===== src/rtl/key_port_arbiter_if.sv =====
// Bundle between PE requesters, the arbiter and a two-slot key store.
// Latency: none (wires only).
// Backpressure: requesters hold their request until gnt; the key store cannot stall.
interface key_port_arbiter_if #(
    parameter int key_width   = 32,
    parameter int index_width = 8,
    parameter int PE          = 4
);
    logic [PE-1:0]             req;
    logic [PE-1:0]             we;
    logic [PE*index_width-1:0] addr;
    logic [PE*key_width-1:0]   wdata;
    logic [PE-1:0]             gnt;
    logic [PE-1:0]             rvalid;
    logic [PE*key_width-1:0]   rdata;
    logic [2*index_width-1:0]  kr_w_addr;
    logic [2*index_width-1:0]  kr_r_addr;
    logic [2*key_width-1:0]    kr_key_in_write;
    logic [1:0]                kr_w_en;
    logic [1:0]                kr_r_en;
    logic [2*key_width-1:0]    kr_key_out_read;
    logic [15:0]               stall_cnt;

    // Arbiter side.
    modport slave (
        input  req, we, addr, wdata, kr_key_out_read,
        output gnt, rvalid, rdata, kr_w_addr, kr_r_addr, kr_key_in_write,
               kr_w_en, kr_r_en, stall_cnt
    );

    // Requester / key-store side.
    modport master (
        output req, we, addr, wdata, kr_key_out_read,
        input  gnt, rvalid, rdata, kr_w_addr, kr_r_addr, kr_key_in_write,
               kr_w_en, kr_r_en, stall_cnt
    );
endinterface


===== src/rtl/key_port_arbiter.sv =====
// Round-robin arbiter mapping up to two of PE requesters onto a dual-slot key store.
// Latency: grant and key-store command same cycle; read data returns one cycle after grant.
// Backpressure: losing requesters keep req high and are counted in stall_cnt; no read stall.
module key_port_arbiter #(
    parameter int key_width   = 32,
    parameter int index_width = 8,
    parameter int PE          = 4
) (
    input  logic clk,
    input  logic reset,
    key_port_arbiter_if.slave bus
);
    localparam int PTR_W = (PE > 1) ? $clog2(PE) : 1;

    logic [PTR_W-1:0]       rr_ptr_q, rr_ptr_d;
    logic [PE-1:0]          rvalid_q, rvalid_d;
    logic [PE-1:0]          slot_q, slot_d;        // key-store slot owning each pending read
    logic [15:0]            stall_cnt_q, stall_cnt_d;

    logic [PE-1:0]          gnt;
    logic [1:0]             w_en, r_en;
    logic [index_width-1:0] addr_a   [PE];
    logic [key_width-1:0]   wdata_a  [PE];
    logic [key_width-1:0]   rdata_a  [PE];
    logic [key_width-1:0]   kout_a   [2];
    logic [index_width-1:0] w_addr_a [2];
    logic [index_width-1:0] r_addr_a [2];
    logic [key_width-1:0]   w_data_a [2];

    logic [PTR_W-1:0]       idx;
    logic [PTR_W-1:0]       last_idx;
    logic [1:0]             n_sel;
    logic                   slot;
    logic                   conflict;
    logic [index_width-1:0] sel_addr;
    logic                   sel_we;

    for (genvar p = 0; p < PE; p++) begin : g_pe
        assign addr_a[p]  = bus.addr[p*index_width +: index_width];
        assign wdata_a[p] = bus.wdata[p*key_width +: key_width];
        assign bus.rdata[p*key_width +: key_width] = rdata_a[p];
    end

    assign kout_a[0]           = bus.kr_key_out_read[0 +: key_width];
    assign kout_a[1]           = bus.kr_key_out_read[key_width +: key_width];
    assign bus.kr_w_addr       = {w_addr_a[1], w_addr_a[0]};
    assign bus.kr_r_addr       = {r_addr_a[1], r_addr_a[0]};
    assign bus.kr_key_in_write = {w_data_a[1], w_data_a[0]};
    assign bus.kr_w_en         = w_en;
    assign bus.kr_r_en         = r_en;
    assign bus.gnt             = gnt;
    assign bus.rvalid          = rvalid_q;
    assign bus.stall_cnt       = stall_cnt_q;

    // Scan from rr_ptr, pick up to two non-conflicting requesters and drive their slots.
    always_comb begin
        gnt      = '0;
        w_en     = '0;
        r_en     = '0;
        slot_d   = '0;
        idx      = '0;
        last_idx = '0;
        n_sel    = '0;
        slot     = 1'b0;
        conflict = 1'b0;
        sel_addr = '0;
        sel_we   = 1'b0;
        for (int s = 0; s < 2; s++) begin
            w_addr_a[s] = '0;
            r_addr_a[s] = '0;
            w_data_a[s] = '0;
        end
        // Grants and key-store commands stay silent while reset is held.
        if (reset) begin
            for (int i = 0; i < PE; i++) begin
                idx      = PTR_W'((int'(rr_ptr_q) + i) % PE);
                slot     = n_sel[0];
                // Same address blocks the second pick unless both are reads.
                conflict = (n_sel == 2'd1) && (addr_a[idx] == sel_addr) &&
                           (bus.we[idx] || sel_we);
                if (bus.req[idx] && (n_sel < 2'd2) && !conflict) begin
                    gnt[idx]    = 1'b1;
                    slot_d[idx] = slot;
                    if (bus.we[idx]) begin
                        w_en[slot]     = 1'b1;
                        w_addr_a[slot] = addr_a[idx];
                        w_data_a[slot] = wdata_a[idx];
                    end else begin
                        r_en[slot]     = 1'b1;
                        r_addr_a[slot] = addr_a[idx];
                    end
                    if (n_sel == 2'd0) begin
                        sel_addr = addr_a[idx];
                        sel_we   = bus.we[idx];
                    end
                    last_idx = idx;
                    n_sel    = n_sel + 2'd1;
                end
            end
        end
    end

    // Next-state for pointer, read tracking and stall counter.
    always_comb begin
        rr_ptr_d    = rr_ptr_q;
        rvalid_d    = gnt & ~bus.we;
        stall_cnt_d = stall_cnt_q;
        if (|gnt) begin
            rr_ptr_d = (last_idx == PTR_W'(PE - 1)) ? '0 : last_idx + 1'b1;
        end
        if ((|(bus.req & ~gnt)) && (stall_cnt_q != 16'hFFFF)) begin
            stall_cnt_d = stall_cnt_q + 16'd1;
        end
    end

    // Steer returning key-store data to the requester that owns the slot.
    always_comb begin
        for (int p = 0; p < PE; p++) begin
            rdata_a[p] = '0;
            if (rvalid_q[p]) begin
                rdata_a[p] = kout_a[slot_q[p]];
            end
        end
    end

    // State registers; reset drops any read in flight.
    always_ff @(posedge clk or negedge reset) begin
        if (!reset) begin
            rr_ptr_q    <= '0;
            rvalid_q    <= '0;
            slot_q      <= '0;
            stall_cnt_q <= '0;
        end else begin
            rr_ptr_q    <= rr_ptr_d;
            rvalid_q    <= rvalid_d;
            slot_q      <= slot_d;
            stall_cnt_q <= stall_cnt_d;
        end
    end
endmodule


===== src/flat_wrapper.sv =====
// flat-port wrapper written by rule: the top's interface ports become plain ports
module key_port_arbiter_flat 
#(
    parameter int key_width   = 32,
    parameter int index_width = 8,
    parameter int PE          = 4
)
  (clk, reset, bus_req, bus_we, bus_addr, bus_wdata, bus_kr_key_out_read, bus_gnt, bus_rvalid, bus_rdata, bus_kr_w_addr, bus_kr_r_addr, bus_kr_key_in_write, bus_kr_w_en, bus_kr_r_en, bus_stall_cnt);
  key_port_arbiter_if #(.key_width(key_width), .index_width(index_width), .PE(PE)) bus_i ();
  input  logic clk;
  input  logic reset;
  input wire logic [$bits(bus_i.req)-1:0] bus_req;
  input wire logic [$bits(bus_i.we)-1:0] bus_we;
  input wire logic [$bits(bus_i.addr)-1:0] bus_addr;
  input wire logic [$bits(bus_i.wdata)-1:0] bus_wdata;
  input wire logic [$bits(bus_i.kr_key_out_read)-1:0] bus_kr_key_out_read;
  output wire logic [$bits(bus_i.gnt)-1:0] bus_gnt;
  output wire logic [$bits(bus_i.rvalid)-1:0] bus_rvalid;
  output wire logic [$bits(bus_i.rdata)-1:0] bus_rdata;
  output wire logic [$bits(bus_i.kr_w_addr)-1:0] bus_kr_w_addr;
  output wire logic [$bits(bus_i.kr_r_addr)-1:0] bus_kr_r_addr;
  output wire logic [$bits(bus_i.kr_key_in_write)-1:0] bus_kr_key_in_write;
  output wire logic [$bits(bus_i.kr_w_en)-1:0] bus_kr_w_en;
  output wire logic [$bits(bus_i.kr_r_en)-1:0] bus_kr_r_en;
  output wire logic [$bits(bus_i.stall_cnt)-1:0] bus_stall_cnt;
  assign bus_i.req = bus_req;
  assign bus_i.we = bus_we;
  assign bus_i.addr = bus_addr;
  assign bus_i.wdata = bus_wdata;
  assign bus_i.kr_key_out_read = bus_kr_key_out_read;
  assign bus_gnt = bus_i.gnt;
  assign bus_rvalid = bus_i.rvalid;
  assign bus_rdata = bus_i.rdata;
  assign bus_kr_w_addr = bus_i.kr_w_addr;
  assign bus_kr_r_addr = bus_i.kr_r_addr;
  assign bus_kr_key_in_write = bus_i.kr_key_in_write;
  assign bus_kr_w_en = bus_i.kr_w_en;
  assign bus_kr_r_en = bus_i.kr_r_en;
  assign bus_stall_cnt = bus_i.stall_cnt;
  key_port_arbiter #(.key_width(key_width), .index_width(index_width), .PE(PE)) u_core (.clk(clk), .reset(reset), .bus(bus_i));
endmodule

===== config.mk =====
export PLATFORM = asap7
export DESIGN_NAME = key_port_arbiter_flat
export DESIGN_NICKNAME = d
export VERILOG_FILES = /design/src/rtl/key_port_arbiter_if.sv /design/src/rtl/key_port_arbiter.sv /design/src/flat_wrapper.sv
export SDC_FILE = /design/constraint.sdc
export NUM_CORES = 1
export LEC_CHECK = 0
export BUFFER_PORTS_ARGS = -buffer_cell BUFx4_ASAP7_75t_R
export CAP_MARGIN = 20
export CELL_PAD_IN_SITES_DETAIL_PLACEMENT = 1
export CELL_PAD_IN_SITES_GLOBAL_PLACEMENT = 1
export CORE_ASPECT_RATIO = 0.8
export CORE_MARGIN = 1
export CORE_UTILIZATION = 36
export CORNER = BC
export CTS_BUF_LIST = BUFx8_ASAP7_75t_R BUFx16f_ASAP7_75t_R
export CTS_CLUSTER_DIAMETER = 10
export DETAILED_ROUTE_END_ITERATION = 12
export MAX_ROUTING_LAYER = M5
export PLACE_DENSITY = 0.88
export SYNTH_ARGS = -nofsm -noshare
export SYNTH_HDL_FRONTEND = slang
export SYNTH_SLANG_ARGS = --single-unit
export TNS_END_PERCENT = 5

===== constraint.sdc =====
# times in ps, capacitances in fF
create_clock -name clk -period 480 [get_ports clk]
set_input_delay 48 -clock clk [delete_from_list [all_inputs] [get_ports clk]]
set_output_delay 48 -clock clk [all_outputs]
set_load 0.5 [all_outputs]

==> flow_metrics.env, run 1 <==
export IMPL_core_area_um2=544
export IMPL_slowest_delay_ps=52
export IMPL_num_rows=77
export IMPL_violations="setup timing"
export IMPL_fin_cells=2709
export IMPL_vias=21900
export IMPL_start_kind="register"
export IMPL_via_per_inst=8.10
export IMPL_synth_seq_cells=26
export IMPL_clock_fmax_ghz=1.73
export IMPL_endpoint_kind="output pin"
export IMPL_netlist_instances=1987
export IMPL_cts_tree="done"
export IMPL_nets=2751
export IMPL_die_x_um=28.2
export IMPL_power_leakage_nw=183
export IMPL_slew_headroom_pct=14.9
export IMPL_dieArea_um2=650
export IMPL_slew_violations=0
export IMPL_layout_area_seq_um2=9.86
export IMPL_setup_viol=122
export IMPL_multiInputGateArea_um2=167
export IMPL_utilization_pct=48.9
export IMPL_wl_m4_um=1150
export IMPL_cts_buffer_depth=2
export IMPL_r2r_cells=19
export IMPL_cp_buffers_inverters=5
export IMPL_die_y_um=23.0
export IMPL_fillers=4006
export IMPL_fin_worst_skew_ps=2.74
export IMPL_drt_iter0_markers=553
export IMPL_io_pins=486
export IMPL_hold_viol=0
export IMPL_drc_errors=0
export IMPL_path_depth=20
export IMPL_async_flop_share_pct=100
export IMPL_hp_class="in2async"
export IMPL_grt_pass1_wl_um=11300
export IMPL_slowest_stage="DFFASRHQNx1"
export IMPL_wl_per_cell_um=2.90
export IMPL_cp_max_fo=24
export IMPL_netlist_area_um2=198
export IMPL_rsz0062_at_grt="yes"
export IMPL_path_clk_slew_ps=15
export IMPL_critPathTopFamily="simple AND/OR/NAND/NOR gates"
export IMPL_ys_types=47
export IMPL_hold_ws_ps=16.9
export IMPL_clockRootBuffer="BUFx8"
export IMPL_status="complete, but fails checks"
export IMPL_io_buffers=485
export IMPL_worstMarginPinSlew_ps=272
export IMPL_wl_um=7860
export IMPL_clock_latency_ps=36
export IMPL_fin_crit_ps=577
export IMPL_initial_core_util_pct=36.4
export IMPL_drive_gt1_share_pct=58.6
export IMPL_finalWorstSetupSlack_ps=-97.3
export IMPL_yosysSeqAreaShare_pct=4.97
export IMPL_area_growth_synth_to_final_pct=34.1
export IMPL_grt_overflow=0
export IMPL_ant_nets=0
export IMPL_yosysWarnings=1
export IMPL_grt_pass1_vias=20400
export IMPL_worst_setup_path_type="reg2out"
export IMPL_grt_max_degree=111
export IMPL_cts_htree_levels=1
export IMPL_hpwlAfterDp_um=6070
export IMPL_antenna_cells=0
export IMPL_crit_arrival_ps=529
export IMPL_route_m3_wl_um=3730
export IMPL_place_congestion=0.682
export IMPL_ir_drop_mv=8.03
export IMPL_cts_inserted_buffers=3
export IMPL_finalCritPeriodShare_pct=120
export IMPL_wl_m2_um=2770
export IMPL_grt_usage_pct=17.4
export IMPL_dp_cells=2698
export IMPL_ys_flop_type="DFFASRHQNx1"
export IMPL_cap_violations=0
export IMPL_clkSinkCount=26
export IMPL_syn_area_per_cell_um2=0.0998
export IMPL_worst_ep_required_time_ps=432
export IMPL_firstDrtPassIters=4
export IMPL_power_density_nw_per_um2=21100
export IMPL_path_cells="BUFx6f -> BUFx12f -> AND2x2 -> AOI211x1 -> AO21x1 -> AO32x1 -> OR5x1 -> BUFx3 -> OR3x1 -> AO211x2 -> OR5x1 -> AO21x1 -> AND5x2 -> NAND3x2 -> AND2x4 -> AND3x4 -> BUFx12f -> AO222x2 -> AND2x2 -> BUFx6f"
[registers in the layout (all words and copies together), names as in the netlist]
register              count
u_core.bus.rvalid         4
u_core.bus.stall_cnt     16
u_core.slot_q             4
u_core.rr_ptr_q           2
[layout by cell type (no fill, tap or decap), types with 5 or more instances in the layout]
| cell | n |
|---|---|
| BUFx6f | 80 |
| NAND2x1 | 284 |
| OA211x2 | 180 |
| AO222x2 | 63 |
| NOR2x1 | 219 |
| AO32x1 | 37 |
| TIEHIx1 | 26 |
| AOI22x1 | 5 |
| AND2x4 | 22 |
| AO211x2 | 8 |
| AO31x2 | 5 |
| AOI221x1 | 8 |
| DFFASRHQNx1 | 26 |
| XOR2x2 | 8 |
| AO221x1 | 39 |
| OR2x2 | 14 |
| AND2x2 | 186 |
| AOI21x1 | 42 |
| OR3x1 | 19 |
| INVx3 | 5 |
| AO21x1 | 85 |
| AND3x1 | 17 |
| INVx1 | 191 |
| OAI21x1 | 9 |
| BUFx3 | 168 |
| OA21x2 | 250 |
| BUFx4f | 14 |
| XNOR2x2 | 16 |
| AOI211x1 | 9 |
| XNOR2x1 | 6 |
| BUFx4 | 424 |
[where the power goes]
part	leakage [nW]	switching (W)	internal (W)	total (W)
Clock	0.506	0.0000275	0.0000296	0.0000571
Sequential	2.84	0.0000633	0.000106	0.000170
Combinational	179	0.00243	0.00295	0.00538
Total	183	0.00252	0.00308	0.00561
[cell usage after synthesis, drive strengths merged, types with 5 or more instances]
library cell | n | share of area, %
NOR2 | 221 | 9.8
AND3 | 19 | 0.90
AO211 | 8 | 0.94
AO221 | 39 | 2.9
XOR2 | 8 | 0.65
OR3 | 20 | 0.89
XNOR2 | 22 | 1.8
BUF | 191 | 7.3
OAI21 | 9 | 0.53
DFFASRHQN | 26 | 5.0
AO31 | 5 | 0.59
AOI21 | 42 | 2.5
AND2 | 208 | 9.2
OA211 | 180 | 11
AO32 | 37 | 2.2
OR2 | 14 | 0.62
AND5 | 5 | 0.38
AO21 | 87 | 3.8
AO222 | 63 | 5.6
INV | 196 | 4.3
AOI221 | 8 | 0.82
OA21 | 250 | 13
AOI22 | 5 | 0.37
NAND2 | 285 | 13
AOI211 | 9 | 0.79
[cells by family after synthesis]
| kind of cell | share of synthesized area, % |
|---|---|
| flops | 4.97 |
| xor+xnor | 2.47 |
| buf+inv | 11.7 |
| simple gates | 35.0 |
| other cells | 0.0220 |
| compound gates | 45.8 |
[final timing paths]
| path | slack (ps) | from | end |
|---|---|---|---|
| worst min register to register | 42 | u_core.bus.stall_cnt[2] | u_core.bus.stall_cnt[2] |
| worst max register to register | -42 | u_core.rr_ptr_q[0] | u_core.bus.stall_cnt[0] |
| max in group asynchronous | 417 | reset | u_core.rr_ptr_q[1] |
| min in group clk | 36 | bus_we[3] | u_core.bus.rvalid[3] |
| worst max-delay path | -97 | u_core.rr_ptr_q[0] | bus_kr_key_in_write[60] |
| worst min-delay path | 17 | reset | u_core.bus.stall_cnt[6] |
[final cells by class]
cell class	instances	share of cell area, %
Inverter	196	3.27
Tie cell	26	0.428
Timing Repair Buffer	691	27.3
Clock inverter	1	0.0274
Sequential cell	26	3.71
Multi-Input combinational cell	1573	62.9
Clock buffer	3	0.197
Tap cell	193	2.12
[worst reg2reg max path, stage by stage (launching register included)]
cell and delay (ps):
DFFASRHQNx1 52, BUFx6f 21, BUFx12f 19, AND2x2 30, AOI211x1 12, AO21x1 23
AO32x1 25, OR5x1 37, OA21x2 32, NOR2x2 22, AO221x1 24, XOR2x2 26
AOI211x1 16, BUFx3 25, BUFx6f 13, AO31x2 16, AO21x1 18, AO222x2 44
OA21x2 33, XNOR2x2 23
[per-stage QoR]
step           area, µm²  setup WS, ps  total power [W]  setup TNS, ps
2_1_floorplan        200         -30.6          0.00391          -1543
3_3_place_gp         259         -40.9          0.00518          -3456
3_5_place_dp         259         -46.8          0.00525          -3978
4_1_cts              262         -81.5          0.00539          -7969
5_1_grt              266         -99.6          0.00575          -9637
6_report             266         -97.3          0.00561          -8879
[metal layers]
layer  vias to the layer above  part of all wire, %  track usage [%]
M7                           -                    0                -
M6                           0                    0                -
M5                           0                  2.7             2.21
M4                         250                   15             5.06
M3                        1742                   47             26.9
M2                       11900                   35             30.8
M1                        8019                    -                -
[timing repair]
action / in CTS / in global routing
gates resized for setup: 44 / 111
pin swaps: 13 / 57
hold buffers: 0 / 0
gates cloned: 1 / 0
setup buffers: 2 / 2
setup endpoints to repair: 122 / 122
Note: power is estimated with default switching activity, not from simulation.
==> run 2: changes to the inputs <==
==> constraint.sdc (replaced) <==
# times in ps, capacitances in fF
create_clock -name clk -period 480 [get_ports clk]
set_input_delay 0 -clock clk [delete_from_list [all_inputs] [get_ports clk]]
set_output_delay 0 -clock clk [all_outputs]
set_load 0.5 [all_outputs]
==> run 2 against run 1 <==
- the run still ends with setup timing unresolved
- routed wire length decreased by 5.4%
- final cell count decreased by 0.59%
- largest power group unchanged
- worst setup slack improved by 44 ps
- largest cell class unchanged
- core utilization is 0.57 points lower
- critical endpoint is now bus_kr_r_addr[8]
- count of clock-buffer cells in the layout did not move
- via count down 3.3%
- die area unchanged
==> flow_metrics.env, run 2 (synthesis gave the netlist of run 1 again) <==
export IMPL_die_y_um=23.0
export IMPL_clkSinkCount=26
export IMPL_worst_setup_path_type="reg2out"
export IMPL_power_density_nw_per_um2=20900
export IMPL_status="complete, but fails checks"
export IMPL_area_growth_synth_to_final_pct=32.5
export IMPL_wl_per_cell_um=2.76
export IMPL_ir_drop_mv=6.24
export IMPL_path_cells="BUFx6f -> OR2x2 -> OA211x2 -> OA221x2 -> BUFx6f -> XNOR2x2 -> AND5x2 -> AND4x1 -> OA21x2 -> AND5x2 -> OR3x2 -> AND5x2 -> NAND3x1 -> AND2x2 -> BUFx3 -> AND3x4 -> BUFx6f -> AO222x2 -> AND2x2 -> BUFx4f"
export IMPL_clock_latency_ps=36
export IMPL_fillers=4021
export IMPL_io_buffers=485
export IMPL_ant_nets=0
export IMPL_cts_inserted_buffers=3
export IMPL_antenna_cells=0
export IMPL_hold_viol=0
export IMPL_slew_violations=0
export IMPL_drt_iter0_markers=602
export IMPL_dieArea_um2=650
export IMPL_slew_headroom_pct=20.4
export IMPL_cp_max_fo=6
export IMPL_grt_overflow=0
export IMPL_multiInputGateArea_um2=167
export IMPL_firstDrtPassIters=4
export IMPL_slowest_delay_ps=55
export IMPL_grt_max_degree=142
export IMPL_start_kind="register"
export IMPL_final_cell_area_um2=263
export IMPL_hpwlAfterDp_um=5700
export IMPL_vias=21200
export IMPL_power_leakage_nw=179
export IMPL_nets=2735
export IMPL_place_congestion=0.671
export IMPL_setup_viol=125
export IMPL_dp_cells=2658
export IMPL_wl_um=7430
export IMPL_finalCritPeriodShare_pct=111
export IMPL_final_common_cell="BUFx4"
export IMPL_violations="setup timing"
export IMPL_clock_fmax_ghz=1.88
export IMPL_ff2ff_setup_slack_ps=-40
export IMPL_slowest_stage="DFFASRHQNx1"
export IMPL_cts_tree="done"
export IMPL_rsz0062_at_grt="yes"
export IMPL_num_rows=77
export IMPL_core_area_um2=544
export IMPL_layout_area_seq_um2=9.86
export IMPL_fin_cells=2693
export IMPL_initial_core_util_pct=36.4
export IMPL_layout_common_cells="BUFx4 (438), NAND2x1 (285), OA21x2 (250)"
export IMPL_grt_usage_pct=17.0
export IMPL_route_m3_wl_um=3670
export IMPL_worst_ep_required_time_ps=480
export IMPL_worstMarginPinSlew_ps=255
export IMPL_wl_m4_um=872
export IMPL_drive_gt1_share_pct=58.2
export IMPL_clockRootBuffer="BUFx8"
export IMPL_setup_tns_ps=-5094
export IMPL_cap_violations=0
export IMPL_grt_pass1_wl_um=11100
export IMPL_path_clk_slew_ps=15
export IMPL_finalWorstSetupSlack_ps=-52.9
export IMPL_drc_errors=0
export IMPL_die_x_um=28.2
export IMPL_cts_htree_levels=1
export IMPL_fin_worst_skew_ps=2.74
export IMPL_dpl_instance_area_um2=256
export IMPL_largest_reg_flops=16
export IMPL_crit_arrival_ps=533
export IMPL_wl_m2_um=2630
export IMPL_cts_buffer_depth=2
export IMPL_io_pins=486
export IMPL_fin_crit_ps=533
export IMPL_via_per_inst=7.88
export IMPL_grt_pass1_vias=20100
export IMPL_endpoint_kind="output pin"
export IMPL_hp_class="in2async"
run 2: worst paths after layout:
path / from / to / cells past startpoint
max in group asynchronous: reset / u_core.bus.rvalid[0] / 4
max reg2reg: u_core.rr_ptr_q[0] / u_core.bus.stall_cnt[7] / 18
min: reset / u_core.slot_q[1] / 3
min in group clk: bus_req[0] / u_core.slot_q[1] / 3
min reg2reg: u_core.bus.stall_cnt[6] / u_core.bus.stall_cnt[6] / 1
max: u_core.rr_ptr_q[0] / bus_kr_r_addr[8] / 20
run 2: final cells by class:
cell class | instances | area share [%]
clock inverter | 1 | 0.0277
timing repair buffer | 675 | 26.6
tie | 26 | 0.433
inverter | 196 | 3.29
multi-input combinational | 1573 | 63.6
clock buffer | 3 | 0.200
tap | 193 | 2.14
sequential | 26 | 3.75
run 2: where the power goes:
part,switching (W),internal [W]
registers,0.0000517,0.000106
logic,0.00238,0.00290
clock network,0.0000280,0.0000296
run 2: repair_timing:
item,4_1_cts,5_1_grt
hold buffers,8,0
endpoints found under the setup margin,119,125
pin swaps,57,14
gates resized for setup,93,16
setup buffers,11,5
gates cloned,6,0
hold endpoints to repair,30,0
run 2: worst max-delay path, delay by kind of cell (launching register included):
kind / cells / cell delay (ps)
AOI/OAI and AO/OA: 4 / 122
buffers and inverters: 5 / 79
xor gates and xnor gates: 1 / 21
and+or+nand+nor: 10 / 213
DFF: 1 / 55
run 2: per-layer routing:
layer | share of wire [%] | track usage (%) | vias up
M2 | 35 | 28.9 | 11500
M4 | 12 | 3.51 | 240
M5 | 3.5 | 2.56 | 0
M7 | 0 | - | -
M1 | - | - | 7988
M6 | 0 | - | 0
M3 | 49 | 27.9 | 1472
run 2: stage by stage:
step                hold slack (ps)  setup slack [ps]  total power [W]  utilization [%]
floorplan                     -16.9            0.0716          0.00389                -
global placement               16.8             -12.6          0.00509             46.9
detailed placement             18.1             -24.1          0.00517             46.9
CTS                           0.481             -43.8          0.00538             48.0
global route                   1.05             -59.4          0.00566             48.3
finish                         1.54             -52.9          0.00550             48.3
==> run 3: changes to the inputs <==
--- a/config.mk
+++ b/config.mk
@@ -10,14 +10,14 @@
 export CELL_PAD_IN_SITES_DETAIL_PLACEMENT = 1
 export CELL_PAD_IN_SITES_GLOBAL_PLACEMENT = 1
 export CORE_ASPECT_RATIO = 0.8
-export CORE_MARGIN = 1
+export CORE_MARGIN = 1.2
 export CORE_UTILIZATION = 36
 export CORNER = BC
 export CTS_BUF_LIST = BUFx8_ASAP7_75t_R BUFx16f_ASAP7_75t_R
-export CTS_CLUSTER_DIAMETER = 10
 export DETAILED_ROUTE_END_ITERATION = 12
 export MAX_ROUTING_LAYER = M5
 export PLACE_DENSITY = 0.88
+export SETUP_SLACK_MARGIN = 5.0
 export SYNTH_ARGS = -nofsm -noshare
 export SYNTH_HDL_FRONTEND = slang
 export SYNTH_SLANG_ARGS = --single-unit
==> run 3 against run 2 <==
- the flow still finishes with violations (setup timing)
- combinational power rose by 0.8%
- hold slack improved by 0.15 ps
- clock power rose by 11%
- sequential cell count did not move
- via count rose by 0.38%
- sequential power fell by 6%
- critical path type unchanged
- largest cell class unchanged
- highest routed layer unchanged
==> flow_metrics.env, run 3 (synthesis gave the netlist of run 1 again) <==
export IMPL_path_cells="BUFx3 -> BUFx6f -> BUFx6f -> NAND2x1 -> OA211x2 -> AO21x2 -> BUFx3 -> AOI22x1 -> AND5x1 -> AO221x1 -> BUFx3 -> AOI211x1 -> AND5x2 -> OR3x2 -> AND5x2 -> NAND3x1 -> AND2x2 -> AND3x4 -> BUFx12f -> AO222x2 -> AND2x2 -> BUFx4f"
export IMPL_die_x_um=28.6
export IMPL_slowest_delay_ps=46
export IMPL_cp_max_fo=16
export IMPL_via_per_inst=7.95
export IMPL_grt_max_degree=145
export IMPL_fin_worst_skew_ps=2.07
export IMPL_io_buffers=485
export IMPL_firstDrtPassIters=5
export IMPL_finalCritPeriodShare_pct=111
export IMPL_final_common_cell="BUFx4"
export IMPL_cap_violations=0
export IMPL_vias=21300
export IMPL_path_clk_slew_ps=14
export IMPL_slew_headroom_pct=26.5
export IMPL_m2_usage_pct=27.9
export IMPL_largest_reg_flops=16
export IMPL_path_common_cell="BUFx3"
export IMPL_min_to="u_core.slot_q[1]"
export IMPL_core_area_um2=544
export IMPL_ir_drop_mv=6.07
export IMPL_p_int_w=0.00306
export IMPL_worst_ep_required_time_ps=480
export IMPL_grt_pass1_vias=20100
export IMPL_slowest_stage="DFFASRHQNx1"
export IMPL_power_frac_comb_pct=96.2
export IMPL_status="complete, but fails checks"
export IMPL_clockRootBuffer="BUFx8"
export IMPL_wl_um=7500
export IMPL_grt_overflow=0
export IMPL_start_kind="register"
export IMPL_p_seq_share_pct=2.7
export IMPL_min_from="bus_req[0]"
export IMPL_r2r_start="u_core.rr_ptr_q[0]"
export IMPL_ff2ff_setup_slack_ps=-36
export IMPL_drive_gt1_share_pct=58.2
export IMPL_io_pins=486
export IMPL_slew_violations=0
export IMPL_hpwlAfterDp_um=5810
export IMPL_cts_tree="done"
export IMPL_whs_path_depth=3
export IMPL_fillers=4028
export IMPL_r2r_cells=21
export IMPL_fin_crit_ps=531
export IMPL_ant_nets=0
export IMPL_grt_use_m3_pct=26.7
export IMPL_drc_errors=0
export IMPL_p_total_w=0.00553
export IMPL_place_congestion=0.664
export IMPL_worstMarginPinSlew_ps=235
export IMPL_endpoint_kind="output pin"
export IMPL_cp_buffers_inverters=7
export IMPL_wl_per_cell_um=2.80
export IMPL_drt_iter0_markers=459
export IMPL_grt_busiest_layer="M2"
export IMPL_antenna_cells=0
export IMPL_hp_class="in2reg"
export IMPL_hold_viol=0
export IMPL_grtUsagem4_pct=3.30
export IMPL_critPathTopFamily="simple AND/OR/NAND/NOR gates"
export IMPL_clkSinkCount=26
export IMPL_power_leakage_nw=183
export IMPL_dieArea_um2=670
export IMPL_clock_latency_ps=36
export IMPL_cts_buffer_depth=2
export IMPL_cts_inserted_buffers=3
export IMPL_worst_setup_path_type="reg2out"
export IMPL_nets=2720
export IMPL_switching_share_pct=44.7
export IMPL_die_y_um=23.4
export IMPL_area_growth_synth_to_final_pct=33.3
export IMPL_pwr_share_clk_pct=1.2
export IMPL_clock_fmax_ghz=1.88
export IMPL_num_rows=77
export IMPL_crit_arrival_ps=531
export IMPL_p_sw_w=0.00247
export IMPL_layout_common_cells="BUFx4 (404), NAND2x1 (283), OA21x2 (250)"
export IMPL_finalWorstSetupSlack_ps=-51.2
export IMPL_cts_htree_levels=1
export IMPL_violations="setup timing"
export IMPL_setup_viol=122
export IMPL_grt_usage_pct=16.4
export IMPL_utilization_pct=48.6
export IMPL_r2r_end="u_core.bus.stall_cnt[8]"
export IMPL_power_density_nw_per_um2=20900
export IMPL_grt_pass1_wl_um=11200
export IMPL_rsz0062_at_grt="yes"
export IMPL_initial_core_util_pct=36.4
run 3: changes by cell type in the layout (fill, tap and decap cells not counted), moves of 9 or more:
cell    before  now
AND2x2     194  175
AND2x4      14   33
BUFx3      142  130
BUFx4      438  404
BUFx4f      34   25
BUFx6f      49   88
run 3: cell type report:
class | instances | area (µm²) | share of cell area, %
Sequential cell | 26 | 9.86 | 3.73
Tie cell | 26 | 1.14 | 0.430
Multi-Input combinational cell | 1573 | 168 | 63.5
Clock buffer | 4 | 0.700 | 0.265
Tap cell | 193 | 5.63 | 2.13
Timing Repair Buffer | 660 | 70.4 | 26.6
Inverter | 196 | 8.70 | 3.29
run 3: worst register-to-register path: stages, from the launching register on:
cell and delay, ps:
DFFASRHQNx1 46, BUFx3 18, BUFx6f 16, BUFx6f 18, NAND2x1 11, OA211x2 27
AO21x2 21, BUFx3 19, AOI22x1 12, AND5x1 35, AO221x1 27, BUFx3 15
AOI211x1 14, AND5x2 26, OR3x2 26, AND5x2 22, BUFx3 15, AO31x2 15
AO21x1 17, AO222x2 46, OA211x2 32, XNOR2x2 22
run 3: worst max-delay path by stage:
stage	start	endpoint	depth (start not counted)	slack, ps
6_report	u_core.rr_ptr_q[0]	bus_kr_key_in_write[36]	22	-51
3_3_place_gp	u_core.rr_ptr_q[0]	u_core.bus.stall_cnt[7]	17	-13
3_5_place_dp	u_core.rr_ptr_q[0]	u_core.bus.stall_cnt[0]	17	-23
2_1_floorplan	u_core.rr_ptr_q[0]	u_core.bus.stall_cnt[5]	18	1
4_1_cts	u_core.rr_ptr_q[0]	bus_kr_w_addr[12]	19	-45
5_1_grt	u_core.rr_ptr_q[0]	bus_kr_key_in_write[41]	20	-63
run 3: power groups by stage:
stage	sequential (W)	combinational, W	clock (W)
floorplan	0.000130	0.00377	0
global placement	0.000149	0.00489	0
detailed placement	0.000150	0.00496	0
CTS	0.000150	0.00512	0.0000642
global route	0.000151	0.00549	0.0000660
finish	0.000149	0.00532	0.0000639
run 3: through the flow:
step | TNS [ps] | instance area (µm²) | hold WS [ps] | setup WS [ps] | instances
after floorplan | 0 | 200 | -16.9 | 1.36 | 2012
after global placement | -252 | 254 | 16.6 | -12.6 | 2643
after detailed placement | -788 | 254 | 16.4 | -23.2 | 2643
after CTS | -4243 | 260 | 1.43 | -45.0 | 2670
after global routing | -5431 | 264 | 2.43 | -63.4 | 2678
final | -4045 | 264 | 1.69 | -51.2 | 2678
run 3: layer usage:
| layer | routed length (µm) | share of wire (%) |
|---|---|---|
| M2 | 2650 | 35 |
| M3 | 3690 | 49 |
| M4 | 864 | 12 |
| M5 | 296 | 3.9 |
| M6 | 0 | 0 |
| M7 | 0 | 0 |
run 3: timing repair:
| item | in CTS | in global routing |
|---|---|---|
| gates cloned | 7 | 1 |
| endpoints found under the setup margin | 118 | 125 |
| hold buffers | 7 | 0 |
| setup buffers | 9 | 5 |
| pin swaps | 48 | 95 |
| endpoints found under the hold margin | 21 | 0 |
| gates resized for setup | 92 | 120 |
